`config.mk`:
```
export PLATFORM = asap7
export DESIGN_NAME = multicycle_ctrl_flat
export DESIGN_NICKNAME = d
export VERILOG_FILES = /design/src/rtl/cpu_pkg.sv /design/src/rtl/multicycle_ctrl_if.sv /design/src/rtl/multicycle_ctrl_control.sv /design/src/rtl/multicycle_ctrl.sv /design/src/flat_wrapper.sv
export SDC_FILE = /design/constraint.sdc
export NUM_CORES = 1
export LEC_CHECK = 0
export BUFFER_PORTS_ARGS = -buffer_cell BUFx2_ASAP7_75t_R
export CORE_ASPECT_RATIO = 1.5
export CORE_MARGIN = 2.5
export CORE_UTILIZATION = 31
export CORNER = WC
export DETAILED_ROUTE_END_ITERATION = 8
export HOLD_SLACK_MARGIN = 12.0
export SYNTH_ARGS = -nofsm -noshare
export SYNTH_HDL_FRONTEND = slang
export SYNTH_SLANG_ARGS = --single-unit
```
`constraint.sdc`:
```
# times in ps, capacitances in fF
create_clock -name clk -period 500 [get_ports clk]
set_clock_uncertainty 5 [all_clocks]
set_input_delay 50 -clock clk [delete_from_list [all_inputs] [get_ports clk]]
set_output_delay 50 -clock clk [all_outputs]
set_load 1 [all_outputs]
```
`src/rtl/cpu_pkg.sv`:
```
// cpu_pkg: shared types for the LEGv8-subset multi-cycle core.
// Opcode/state enums, control bundle and field encodings.
package cpu_pkg;

  typedef enum logic [3:0] {
    OP_PC_INIT = 4'd0,
    OP_ADDI    = 4'd1,
    OP_ADDS    = 4'd2,
    OP_BLT     = 4'd3,
    OP_B       = 4'd4,
    OP_CBZ     = 4'd5,
    OP_LDUR    = 4'd6,
    OP_LSL     = 4'd7,
    OP_LSR     = 4'd8,
    OP_MUL     = 4'd9,
    OP_STUR    = 4'd10,
    OP_SUBS    = 4'd11
  } opcode_e;

  typedef enum logic [2:0] {
    S_RST,
    S_FETCH,
    S_DECODE,
    S_EXEC,
    S_MEM,
    S_MUL_WAIT,
    S_WB,
    S_HALT
  } state_e;

  localparam logic [2:0] ALU_PASS = 3'd0;
  localparam logic [2:0] ALU_ADD  = 3'd2;
  localparam logic [2:0] ALU_SUB  = 3'd3;

  localparam logic [1:0] MTR_ALU = 2'd0;
  localparam logic [1:0] MTR_MEM = 2'd1;
  localparam logic [1:0] MTR_MUL = 2'd2;
  localparam logic [1:0] MTR_SHF = 2'd3;

  typedef struct packed {
    logic       reg2loc;
    logic [1:0] alu_src;
    logic [2:0] alu_op;
    logic [1:0] mem_to_reg;
    logic       reg_write;
    logic       mem_write;
  } ctl_t;

  function automatic logic is_illegal(
    input logic [3:0] op
  );
    return op > 4'd11;
  endfunction

endpackage

```
`src/rtl/multicycle_ctrl_if.sv`:
```
// multicycle_ctrl_if: instruction/data memory handshakes.
// master = sequencer, slave = memory side.
interface multicycle_ctrl_if;
  logic imem_req;
  logic imem_ready;
  logic dmem_req;
  logic dmem_we;
  logic dmem_ready;

  modport master (
    output imem_req,
    output dmem_req,
    output dmem_we,
    input  imem_ready,
    input  dmem_ready
  );

  modport slave (
    input  imem_req,
    input  dmem_req,
    input  dmem_we,
    output imem_ready,
    output dmem_ready
  );
endinterface

```
`src/rtl/multicycle_ctrl_control.sv`:
```
// control: combinational static-field decoder.
// Pure function of the opcode; callers gate by state.
module control
  import cpu_pkg::*;
(
  input  logic [3:0] op,
  output ctl_t       ctl
);

  opcode_e op_e;
  assign op_e = opcode_e'(op);

  // decode static datapath fields from the opcode
  always_comb begin
    ctl = '0;
    ctl.reg2loc = !(op_e == OP_STUR
                 || op_e == OP_CBZ);
    ctl.alu_src = {op_e == OP_ADDI,
                   op_e == OP_LDUR
                   || op_e == OP_STUR};
    ctl.alu_op  = ALU_ADD;
    ctl.mem_to_reg = MTR_ALU;
    unique case (op_e)
      OP_SUBS: ctl.alu_op = ALU_SUB;
      OP_CBZ:  ctl.alu_op = ALU_PASS;
      default: ctl.alu_op = ALU_ADD;
    endcase
    unique case (op_e)
      OP_LDUR:        ctl.mem_to_reg = MTR_MEM;
      OP_MUL:         ctl.mem_to_reg = MTR_MUL;
      OP_LSL, OP_LSR: ctl.mem_to_reg = MTR_SHF;
      default:        ctl.mem_to_reg = MTR_ALU;
    endcase
    unique case (op_e)
      OP_ADDI, OP_ADDS, OP_SUBS,
      OP_LSL, OP_LSR, OP_MUL,
      OP_LDUR: ctl.reg_write = 1'b1;
      default: ctl.reg_write = 1'b0;
    endcase
    ctl.mem_write = (op_e == OP_STUR);
  end

endmodule

```
`src/rtl/multicycle_ctrl.sv`:
```
// multicycle_ctrl: FETCH/DECODE/EXEC/MEM/MUL_WAIT/WB sequencer.
// Owns memory handshakes, multiplier wait and datapath enables.
module multicycle_ctrl
  import cpu_pkg::*;
#(
  parameter int MUL_LAT = 4
) (
  input  logic               clk,
  input  logic               reset_n,
  input  logic [3:0]         opcode,
  input  logic               flag_z,
  input  logic               flag_lt,
  multicycle_ctrl_if.master  mem,
  output logic               ir_load,
  output logic               pc_write,
  output logic               pc_src,
  output logic               reg_write,
  output logic               reg2loc,
  output logic [1:0]         alu_src,
  output logic [2:0]         alu_op,
  output logic [1:0]         mem_to_reg,
  output logic               flag_write,
  output logic               mul_start,
  output logic               illegal
);

  localparam int CW = $clog2(MUL_LAT + 1);
  localparam logic [CW-1:0] CNT_LD =
    CW'(MUL_LAT - 1);

  state_e        state_q;
  state_e        state_d;
  logic [3:0]    op_q;
  logic [CW-1:0] cnt_q;
  logic          ill_q;
  opcode_e       op_e;
  ctl_t          ctl;
  logic          in_win;

  assign op_e    = opcode_e'(op_q);
  assign illegal = ill_q;
  assign in_win  = state_q inside {
    S_DECODE, S_EXEC, S_MEM,
    S_MUL_WAIT, S_WB};

  control u_control (
    .op  (op_q),
    .ctl (ctl)
  );

  // state, latched opcode, mul counter, sticky illegal
  always_ff @(posedge clk or negedge reset_n) begin
    if (!reset_n) begin
      state_q <= S_RST;
      op_q    <= '0;
      cnt_q   <= '0;
      ill_q   <= 1'b0;
    end else begin
      state_q <= state_d;
      if (state_q == S_DECODE) begin
        op_q <= opcode;
        if (is_illegal(opcode))
          ill_q <= 1'b1;
      end
      if (state_q == S_EXEC
          && op_e == OP_MUL)
        cnt_q <= CNT_LD;
      else if (state_q == S_MUL_WAIT
               && cnt_q != '0)
        cnt_q <= cnt_q - 1'b1;
    end
  end

  // next-state selection
  always_comb begin
    state_d = state_q;
    unique case (state_q)
      S_RST: state_d = S_FETCH;
      S_FETCH:
        if (mem.imem_ready)
          state_d = S_DECODE;
      S_DECODE:
        if (is_illegal(opcode))
          state_d = S_HALT;
        else if (opcode == OP_PC_INIT)
          state_d = S_FETCH;
        else
          state_d = S_EXEC;
      S_EXEC:
        unique case (op_e)
          OP_ADDI, OP_ADDS, OP_SUBS,
          OP_LSL, OP_LSR:
            state_d = S_WB;
          OP_LDUR, OP_STUR:
            state_d = S_MEM;
          OP_MUL:
            state_d = S_MUL_WAIT;
          default:
            state_d = S_FETCH;
        endcase
      S_MEM:
        if (mem.dmem_ready)
          state_d = (op_e == OP_LDUR)
                    ? S_WB : S_FETCH;
      S_MUL_WAIT:
        if (cnt_q == '0)
          state_d = S_WB;
      S_WB:   state_d = S_FETCH;
      S_HALT: state_d = S_HALT;
      default: state_d = S_RST;
    endcase
  end

  // per-state enables and static fields
  always_comb begin
    mem.imem_req = 1'b0;
    mem.dmem_req = 1'b0;
    mem.dmem_we  = 1'b0;
    ir_load      = 1'b0;
    pc_write     = 1'b0;
    pc_src       = 1'b0;
    reg_write    = 1'b0;
    flag_write   = 1'b0;
    mul_start    = 1'b0;
    reg2loc      = 1'b0;
    alu_src      = '0;
    alu_op       = '0;
    mem_to_reg   = '0;
    if (in_win) begin
      reg2loc    = ctl.reg2loc;
      alu_src    = ctl.alu_src;
      alu_op     = ctl.alu_op;
      mem_to_reg = ctl.mem_to_reg;
    end
    unique case (state_q)
      S_FETCH: begin
        mem.imem_req = 1'b1;
        ir_load      = mem.imem_ready;
        pc_write     = mem.imem_ready;
      end
      S_EXEC:
        unique case (op_e)
          OP_ADDS, OP_SUBS:
            flag_write = 1'b1;
          OP_B: begin
            pc_write = 1'b1;
            pc_src   = 1'b1;
          end
          OP_BLT: begin
            pc_write = flag_lt;
            pc_src   = 1'b1;
          end
          OP_CBZ: begin
            pc_write = flag_z;
            pc_src   = 1'b1;
          end
          OP_MUL:
            mul_start = 1'b1;
          default: ;
        endcase
      S_MEM: begin
        mem.dmem_req = 1'b1;
        mem.dmem_we  = ctl.mem_write;
      end
      S_WB:
        reg_write = ctl.reg_write;
      default: ;
    endcase
  end

endmodule

```
`src/flat_wrapper.sv`:
```
// flat-port wrapper written by rule: the top's interface ports become plain ports
module multicycle_ctrl_flat import cpu_pkg::*;
#(
  parameter int MUL_LAT = 4
)
  (clk, reset_n, opcode, flag_z, flag_lt, ir_load, pc_write, pc_src, reg_write, reg2loc, alu_src, alu_op, mem_to_reg, flag_write, mul_start, illegal, mem_imem_req, mem_dmem_req, mem_dmem_we, mem_imem_ready, mem_dmem_ready);
  multicycle_ctrl_if mem_i ();
  input  logic clk;
  input  logic reset_n;
  input  logic [3:0] opcode;
  input  logic flag_z;
  input  logic flag_lt;
  output logic ir_load;
  output logic pc_write;
  output logic pc_src;
  output logic reg_write;
  output logic reg2loc;
  output logic [1:0] alu_src;
  output logic [2:0] alu_op;
  output logic [1:0] mem_to_reg;
  output logic flag_write;
  output logic mul_start;
  output logic illegal;
  output wire logic [$bits(mem_i.imem_req)-1:0] mem_imem_req;
  output wire logic [$bits(mem_i.dmem_req)-1:0] mem_dmem_req;
  output wire logic [$bits(mem_i.dmem_we)-1:0] mem_dmem_we;
  input wire logic [$bits(mem_i.imem_ready)-1:0] mem_imem_ready;
  input wire logic [$bits(mem_i.dmem_ready)-1:0] mem_dmem_ready;
  assign mem_imem_req = mem_i.imem_req;
  assign mem_dmem_req = mem_i.dmem_req;
  assign mem_dmem_we = mem_i.dmem_we;
  assign mem_i.imem_ready = mem_imem_ready;
  assign mem_i.dmem_ready = mem_dmem_ready;
  multicycle_ctrl #(.MUL_LAT(MUL_LAT)) u_core (.clk(clk), .reset_n(reset_n), .opcode(opcode), .flag_z(flag_z), .flag_lt(flag_lt), .mem(mem_i), .ir_load(ir_load), .pc_write(pc_write), .pc_src(pc_src), .reg_write(reg_write), .reg2loc(reg2loc), .alu_src(alu_src), .alu_op(alu_op), .mem_to_reg(mem_to_reg), .flag_write(flag_write), .mul_start(mul_start), .illegal(illegal));
endmodule
```
==> metrics.cfg, run 1 <==
[pwr]
power.leakage_nw=184
ir_drop_v=0.00358
powerDensity_mw_per_mm2=10600

[synthesis]
yosysWarnings=1
synth_top_area_share_pct=27.3
synth_cells=119
synth-seq-area-share_pct=27.3
synth.area.top_cells=DFFASRHQNx1 27%, AND3x1 7.5%, AND2x2 5.7%
ys.flop_type=DFFASRHQNx1
synth_cell_types=35
avgSynthCellArea_sq_um=0.128
async_flop_share_pct=100
synth.cell_area_sq_um=15.3
synth_seq_cells=11
synth_top_cell_by_area=DFFASRHQNx1

[setup_path]
crit_arrival_ps=422
worst_r2r_path_depth=4
slowest_stage=DFFASRHQNx1
crit_family=flip-flops
cp_num_buf_inv=2
r2r-end=u_core.state_q[0]
crit_chain=INVx1 -> AND4x1 -> AO21x1 -> AO32x1 -> BUFx2
required_ps=445
critPathMaxStageDelay_ps=146
end_kind=output port
cp_max_fo=10
reg2reg_from=u_core.state_q[2]
critical_path_class=flop to output port
start_kind=flop
r2r_setup_slack_ps=105

[drt]
via_count=1269
ant_nets=0
vias_per_cell=5.93
drt_iter0_drc=13
dr.pass1.iters=3
routed_wl_microns=391
wl_per_cell_microns=1.83
drc=0

[floorplanning]
ios=28
die_h_microns=13.6
rows=31
fp.dieW_microns=10.7
start_util_pct=32.1
core_area_sq_um=47.5
die_area_sq_um=146

[clock_tree]
cts.htree.levels=1
clk-insertion-delay-late_ps=59
cts_resized=0
cts_tree=built
clockRootBuffer=BUFx2
cts_hold_buf=2
cts_buffer_depth=2
postCtsSetupRepairBufs=0
clock_sinks=11
numCtsBuffers=3
clkTransAtPathRegs_ps=33

[sta]
setup_tns_ps=0
max_freq_mhz=2100
slew_violations=0
fin_crit_sh_pct=95.4
tightest_slew_ps=145
period_needed_ps=477
rsz0062_at_grt=no
setup_viol=0
slew_headroom_pct=54.6
hold_viol_final=0

[layout]
drive_gt1_share_pct=42.8
fin_util_pct=39.4
num-fill-cells=263
syn2layout_area_growth_pct=22.5
fin_nets=163
mostFrequentLayoutCell=BUFx2
insertedDiodeCount=0
stdcell_count=214
most-common-layout-cells=35 x BUFx2, 13 x AND3x1, 11 x DFFASRHQNx1, 11 x TIEHIx1, 10 x AND2x2

[placed_design]
dp_cells=208
dpl.hpwl_microns=318
place_congestion=0.498
portBuffers=26

[min_path]
hold_path_class=input pin to flop
hold_depth=2
min_from=opcode[1]
min_to=u_core.op_e[1]

[global_route]
m3_usage_pct=6.16
grt-ovfl-total=0
use_m4_pct=2.78
grt-busiest-layer=M3
m2_usage_pct=6.09
grt_pass1_wl_microns=613
grt_pass1_vias=1165
grt_start_max_net_pins=13
grt_usage_pct=3.35

[job]
maxCapViolCount=0

[outcome]
status=finished, final reports clean

-- through the flow --
step	cell area (sq um)	hold WS (ps)	power [mW]	worst slack [ps]
after detailed placement	18.2	58.1	0.184	95.4
final	18.7	20.0	0.198	22.9
after global placement	18.2	57.0	0.184	92.4
after CTS	18.7	17.2	0.198	19.6
after global routing	18.7	14.0	0.207	0.585
after floorplan	15.7	16.8	0.174	109
-- logic make-up after synthesis --
kind of cell / count (synthesis) / share of synthesized area [%]
AOI/OAI and AO/OA: 26 / 22.1
xor gates and xnor gates: 2 / 2.20
buffers and inverters: 21 / 12.2
DFF: 11 / 27.3
other: 2 / 0.574
and+or+nand+nor: 57 / 35.6
-- cell type report --
cell class,instances,area [sq um],share of cell area (%)
well taps,62,1.81,9.68
clock buffers,4,0.292,1.56
flip-flops and latches,11,4.17,22.3
tie cells,12,0.525,2.81
inverters,9,0.496,2.65
repair buffers,31,2.26,12.1
multi-input cells,85,9.13,48.9
-- registers in the layout, summed over array words and instances (netlist names) --
| name | count |
|---|---|
| u_core.op_e | 4 |
| u_core.cnt_q | 3 |
| u_core.state_q | 3 |
| u_core.illegal | 1 |
-- per-layer routing --
layer / share of wire (%) / wire length (microns) / up-vias
M1: - / - / 479
M2: 30 / 119 / 682
M3: 46 / 181 / 96
M4: 18 / 71 / 12
M5: 4.9 / 19 / 0
M6: 0 / 0 / 0
M7: 0 / 0 / -
-- cells in the mapped netlist (2+ instances only) --
master	number
AND2x2	10
AND3x1	13
AND4x1	8
AND5x1	2
AO21x1	8
AOI21x1	2
BUFx12f	2
BUFx2	6
BUFx3	3
DFFASRHQNx1	11
INVx1	6
INVx2	2
NAND2x1	6
NOR2x1	3
OA211x2	2
OA21x2	5
OA31x2	3
OR2x2	3
OR3x1	3
OR4x1	6
-- worst max path at each step --
stage               slack, ps  depth (start not counted)         end               from
floorplan                 109                          5  alu_src[0]  u_core.state_q[2]
global placement           92                          5    pc_write     u_core.op_e[0]
detailed placement         95                          5    pc_write     u_core.op_e[0]
CTS                        20                          5    pc_write     u_core.op_e[0]
global route              0.6                          5    pc_write     u_core.op_e[0]
finish                     23                          5    pc_write     u_core.op_e[0]
-- power by group --
group / switching, mW / leakage [nW] / internal [mW] / total, mW
clock: 0.00705 / 3.77 / 0.00630 / 0.0134
sequential: 0.0175 / 26.1 / 0.0332 / 0.0506
combinational: 0.0653 / 154 / 0.0682 / 0.134
No activity file was read; power rests on OpenSTA's default activity.
==> run 2: changes to the inputs <==
Settings changed: PLACE_DENSITY set to 0.64.
==> run 2 against run 1 <==
Effect of this change:
- combinational power about the same
- clock power barely moved
- power down 0.28%
- global-route usage down 0.096 points
- hold slack gained 0.47 ps
- wire length is the same
- clock-buffer cell count unchanged
- setup slack better by 4.1 ps
- die area stayed put
- fmax rose by 0.86%
- critical path type unchanged
- largest power group unchanged
==> metrics.cfg, run 2 (synthesized netlist as in run 1, its figures left out) <==
[outcome]
status=finished, final reports clean

[layout]
fin_nets=163
drive_gt1_share_pct=42.8
most-common-layout-cells=35 x BUFx2, 13 x AND3x1, 11 x DFFASRHQNx1, 11 x TIEHIx1, 10 x AND2x2
largest_register_ffs=4
insertedDiodeCount=0
stdcell_area_sq_um=18.7
num-fill-cells=258
syn2layout_area_growth_pct=22.5
mostFrequentLayoutCell=BUFx2

[drt]
routed_wl_microns=391
wl_m4_microns=57
dr.pass1.iters=2
vias_per_cell=6.00
via_count=1283
drc=0
ant_nets=0
wl_per_cell_microns=1.83
drt-m2-wl_microns=110
wl_m3_microns=192
drt_iter0_drc=35

[global_route]
grt_usage_pct=3.25
grt_pass1_vias=1216
grt_pass1_wl_microns=608
grt_start_max_net_pins=14
grt-ovfl-total=0

[clock_tree]
clock_sinks=11
clockRootBuffer=BUFx2
clk-insertion-delay-late_ps=61
numCtsBuffers=3
postCtsSetupRepairBufs=0
cts_tree=built
cts.htree.levels=1
clkTransAtPathRegs_ps=35
cts_buffer_depth=2

[pwr]
ir_drop_v=0.00357
powerDensity_mw_per_mm2=10600
power.leakage_nw=184

[floorplanning]
fp.dieW_microns=10.7
core_area_sq_um=47.5
ios=28
rows=31
die_h_microns=13.6
die_area_sq_um=146
start_util_pct=32.1

[sta]
slew_headroom_pct=53.0
rsz0062_at_grt=no
slew_violations=0
setup_viol=0
fin_crit_sh_pct=94.6
period_needed_ps=473
tightest_slew_ps=150
setup_tns_ps=0
max_freq_mhz=2110
hold_viol_final=0

[setup_path]
worst_r2r_path_depth=4
critical_path_class=flop to output port
cp_max_fo=12
crit_arrival_ps=418
end_kind=output port
start_kind=flop
required_ps=445

[min_path]
hold_path_class=input pin to flop
hold_depth=2

[placed_design]
dpl.hpwl_microns=315
dpl_cell_area_sq_um=18.2
portBuffers=26
place_congestion=0.484

[job]
maxCapViolCount=0

==> run 2: cell counts in the layout (fill, tap and decap cells not counted) <==
No cell type changed its count.
==> run 2: final timing paths <==
kind / to / from / slack [ps]
setup / recovery: mul_start / u_core.state_q[1] / 27
hold / removal: u_core.op_e[1] / opcode[1] / 20
setup reg to reg: u_core.state_q[0] / u_core.state_q[2] / 104
hold reg to reg: u_core.cnt_q[2] / u_core.cnt_q[2] / 87
max in group asynchronous: u_core.cnt_q[0] / reset_n / 434
min in group asynchronous: u_core.cnt_q[1] / reset_n / 28
==> run 2: final cells by class <==
cell class	instances	area [sq um]	share of cell area, %
tie	12	0.525	2.81
multi-input combinational	85	9.13	48.9
sequential	11	4.17	22.3
tap	62	1.81	9.68
clock buffer	4	0.292	1.56
timing repair buffer	31	2.26	12.1
inverter	9	0.496	2.65
==> run 2: critical path: stages (launching register included) <==
cell and delay (ps):
DFFASRHQNx1 153, INVx6 37, AND3x1 55, AND4x1 69, BUFx2 40
==> run 2: through the flow <==
step / instances / hold slack (ps) / util [%] / power, mW / setup slack [ps]
after floorplan: 129 / 16.8 / - / 0.174 / 109
after global placement: 208 / 57.1 / 38.4 / 0.183 / 103
after detailed placement: 208 / 57.3 / 38.4 / 0.183 / 99.1
after CTS: 214 / 17.7 / 39.4 / 0.198 / 25.7
after global routing: 214 / 15.7 / 39.4 / 0.206 / 6.13
final: 214 / 20.5 / 39.4 / 0.197 / 27.0
==> run 2: power breakdown <==
group | switching [mW] | internal (mW) | total [mW] | leakage [nW]
registers | 0.0168 | 0.0332 | 0.0500 | 26.1
logic | 0.0654 | 0.0683 | 0.134 | 154
clock network | 0.00701 | 0.00629 | 0.0133 | 3.77
==> run 2: repair_timing <==
action                    in CTS  in global routing
hold buffers                   2                  0
resized for setup              0                  0
hold endpoints to repair      11                  0
==> run 2: per-layer routing <==
| metal | track usage [%] | vias up | share of wire [%] |
|---|---|---|---|
| M1 | - | 479 | - |
| M2 | 5.45 | 697 | 28 |
| M3 | 6.32 | 84 | 49 |
| M4 | 2.25 | 23 | 15 |
| M5 | 2.01 | 0 | 7.7 |
| M6 | 0 | 0 | 0 |
| M7 | 0 | - | 0 |
==> run 3: changes to the inputs <==
Settings changed: CORE_ASPECT_RATIO 1.5 to 1.4.
==> run 3 against run 2 <==
Effect of this change:
- sequential share of layout area rose by 0.14 points
- combinational power hardly changed
- highest routed layer unchanged
- register-to-register slack worse by 2 ps
- hold slack worse by 0.94 ps
- power grew 0.24%
- via count decreased by 0.94%
- first-iteration DRC count shrank 37%
- setup slack worse by 8.7 ps
- clock-buffer cell count unchanged
==> metrics.cfg, run 3 (synthesized netlist as in run 1, its figures left out) <==
[drt]
wl_per_cell_microns=1.89
via_count=1271
drt-m2-wl_microns=124
wl_m4_microns=53
ant_nets=0
vias_per_cell=6.05
drt_iter0_drc=22
wl_m3_microns=193
routed_wl_microns=397
drc=0
dr.pass1.iters=3

[layout]
largest_register_ffs=4
syn2layout_area_growth_pct=21.7
insertedDiodeCount=0
drive_gt1_share_pct=42.8
fin_nets=163
fin_util_pct=40.3
mostFrequentLayoutCell=BUFx2
most-common-layout-cells=35 x BUFx2, 13 x AND3x1, 11 x DFFASRHQNx1, 11 x TIEHIx1, 10 x AND2x2
stdcell_count=210

[placed_design]
place_congestion=0.504
dpl.hpwl_microns=324
dp_cells=204
portBuffers=26

[sta]
slew_violations=0
tightest_slew_ps=152
max_freq_mhz=2080
setup_viol=0
hold_viol_final=0
rsz0062_at_grt=no
setup_tns_ps=0
slew_headroom_pct=52.6
fin_crit_sh_pct=96.3
period_needed_ps=482

[clock_tree]
numCtsBuffers=3
cts_buffer_depth=2
cts.htree.levels=1
clock_sinks=11
cts_resized=0
postCtsSetupRepairBufs=0
clkTransAtPathRegs_ps=34
clockRootBuffer=BUFx2
cts_tree=built
clk-insertion-delay-late_ps=59

[global_route]
grt_pass1_wl_microns=602
grt_start_max_net_pins=13
grt-ovfl-total=0
grt_pass1_vias=1203
grt_usage_pct=3.19

[setup_path]
slowest_stage=DFFASRHQNx1
critPathMaxStageDelay_ps=124
start_kind=flop
end_kind=output port
required_ps=445
crit_arrival_ps=427
cp_max_fo=6
crit_chain=INVx1 -> AND3x1 -> AND4x1 -> BUFx2
critical_path_class=flop to output port

[pwr]
ir_drop_v=0.00503
powerDensity_mw_per_mm2=10600
power.leakage_nw=184
power_mw=0.198

[floorplanning]
core_area_sq_um=46.1
die_h_microns=13.3
rows=29
start_util_pct=33.1
ios=28
die_area_sq_um=145
fp.dieW_microns=10.9

[min_path]
hold_path_class=input pin to flop

[outcome]
status=finished, final reports clean

[job]
maxCapViolCount=0

## run 3: worst paths after layout
check	from	end	slack [ps]	cells after the start
hold reg to reg	u_core.cnt_q[2]	u_core.cnt_q[2]	86	1
min in group asynchronous	reset_n	u_core.state_q[2]	29	3
max in group asynchronous	reset_n	u_core.op_e[1]	433	3
hold / removal	opcode[1]	u_core.op_e[1]	20	2
setup / recovery	u_core.state_q[0]	mul_start	18	4
setup reg to reg	u_core.op_e[2]	u_core.state_q[2]	102	4
## run 3: area by class of cell
cell class | instances | area (sq um)
tie | 12 | 0.525
tap | 58 | 1.69
clock buffer | 4 | 0.292
fill | 257 | 27.5
inverter | 9 | 0.496
timing repair buffer | 31 | 2.26
sequential | 11 | 4.17
multi-input combinational | 85 | 9.13
## run 3: where the power goes
part	total (mW)	switching (mW)	internal (mW)
sequential	0.0509	0.0177	0.0332
combinational	0.133	0.0649	0.0683
clock	0.0134	0.00708	0.00630
total	0.198	0.0897	0.108
## run 3: repair_timing
item / 4_1_cts / 5_1_grt
setup endpoints to repair: 0 / 0
hold buffers: 2 / 0
hold endpoints to repair: 11 / 0
## run 3: layer usage
layer	up-vias	global-route usage, %	share of wire (%)
M3	62	6.35	49
M1	479	-	-
M6	0	0	0
M2	713	5.33	31
M5	0	1.52	6.3
M4	17	2.44	13
M7	-	0	0
## run 3: worst max-delay path: cells and delay by family, from the launching register on
| family | cells | cell delay [ps] |
|---|---|---|
| buffers and inverters | 2 | 102 |
| flip-flops | 1 | 124 |
| AND/OR/NAND/NOR | 2 | 140 |
## run 3: stage by stage
step	setup slack (ps)	area [sq um]	hold slack, ps
after global placement	96.8	18.1	56.4
after floorplan	109	15.7	16.8
after CTS	19.1	18.6	18.6
final	18.3	18.6	19.5
after global routing	3.65	18.6	17.3
after detailed placement	91.5	18.1	57.8
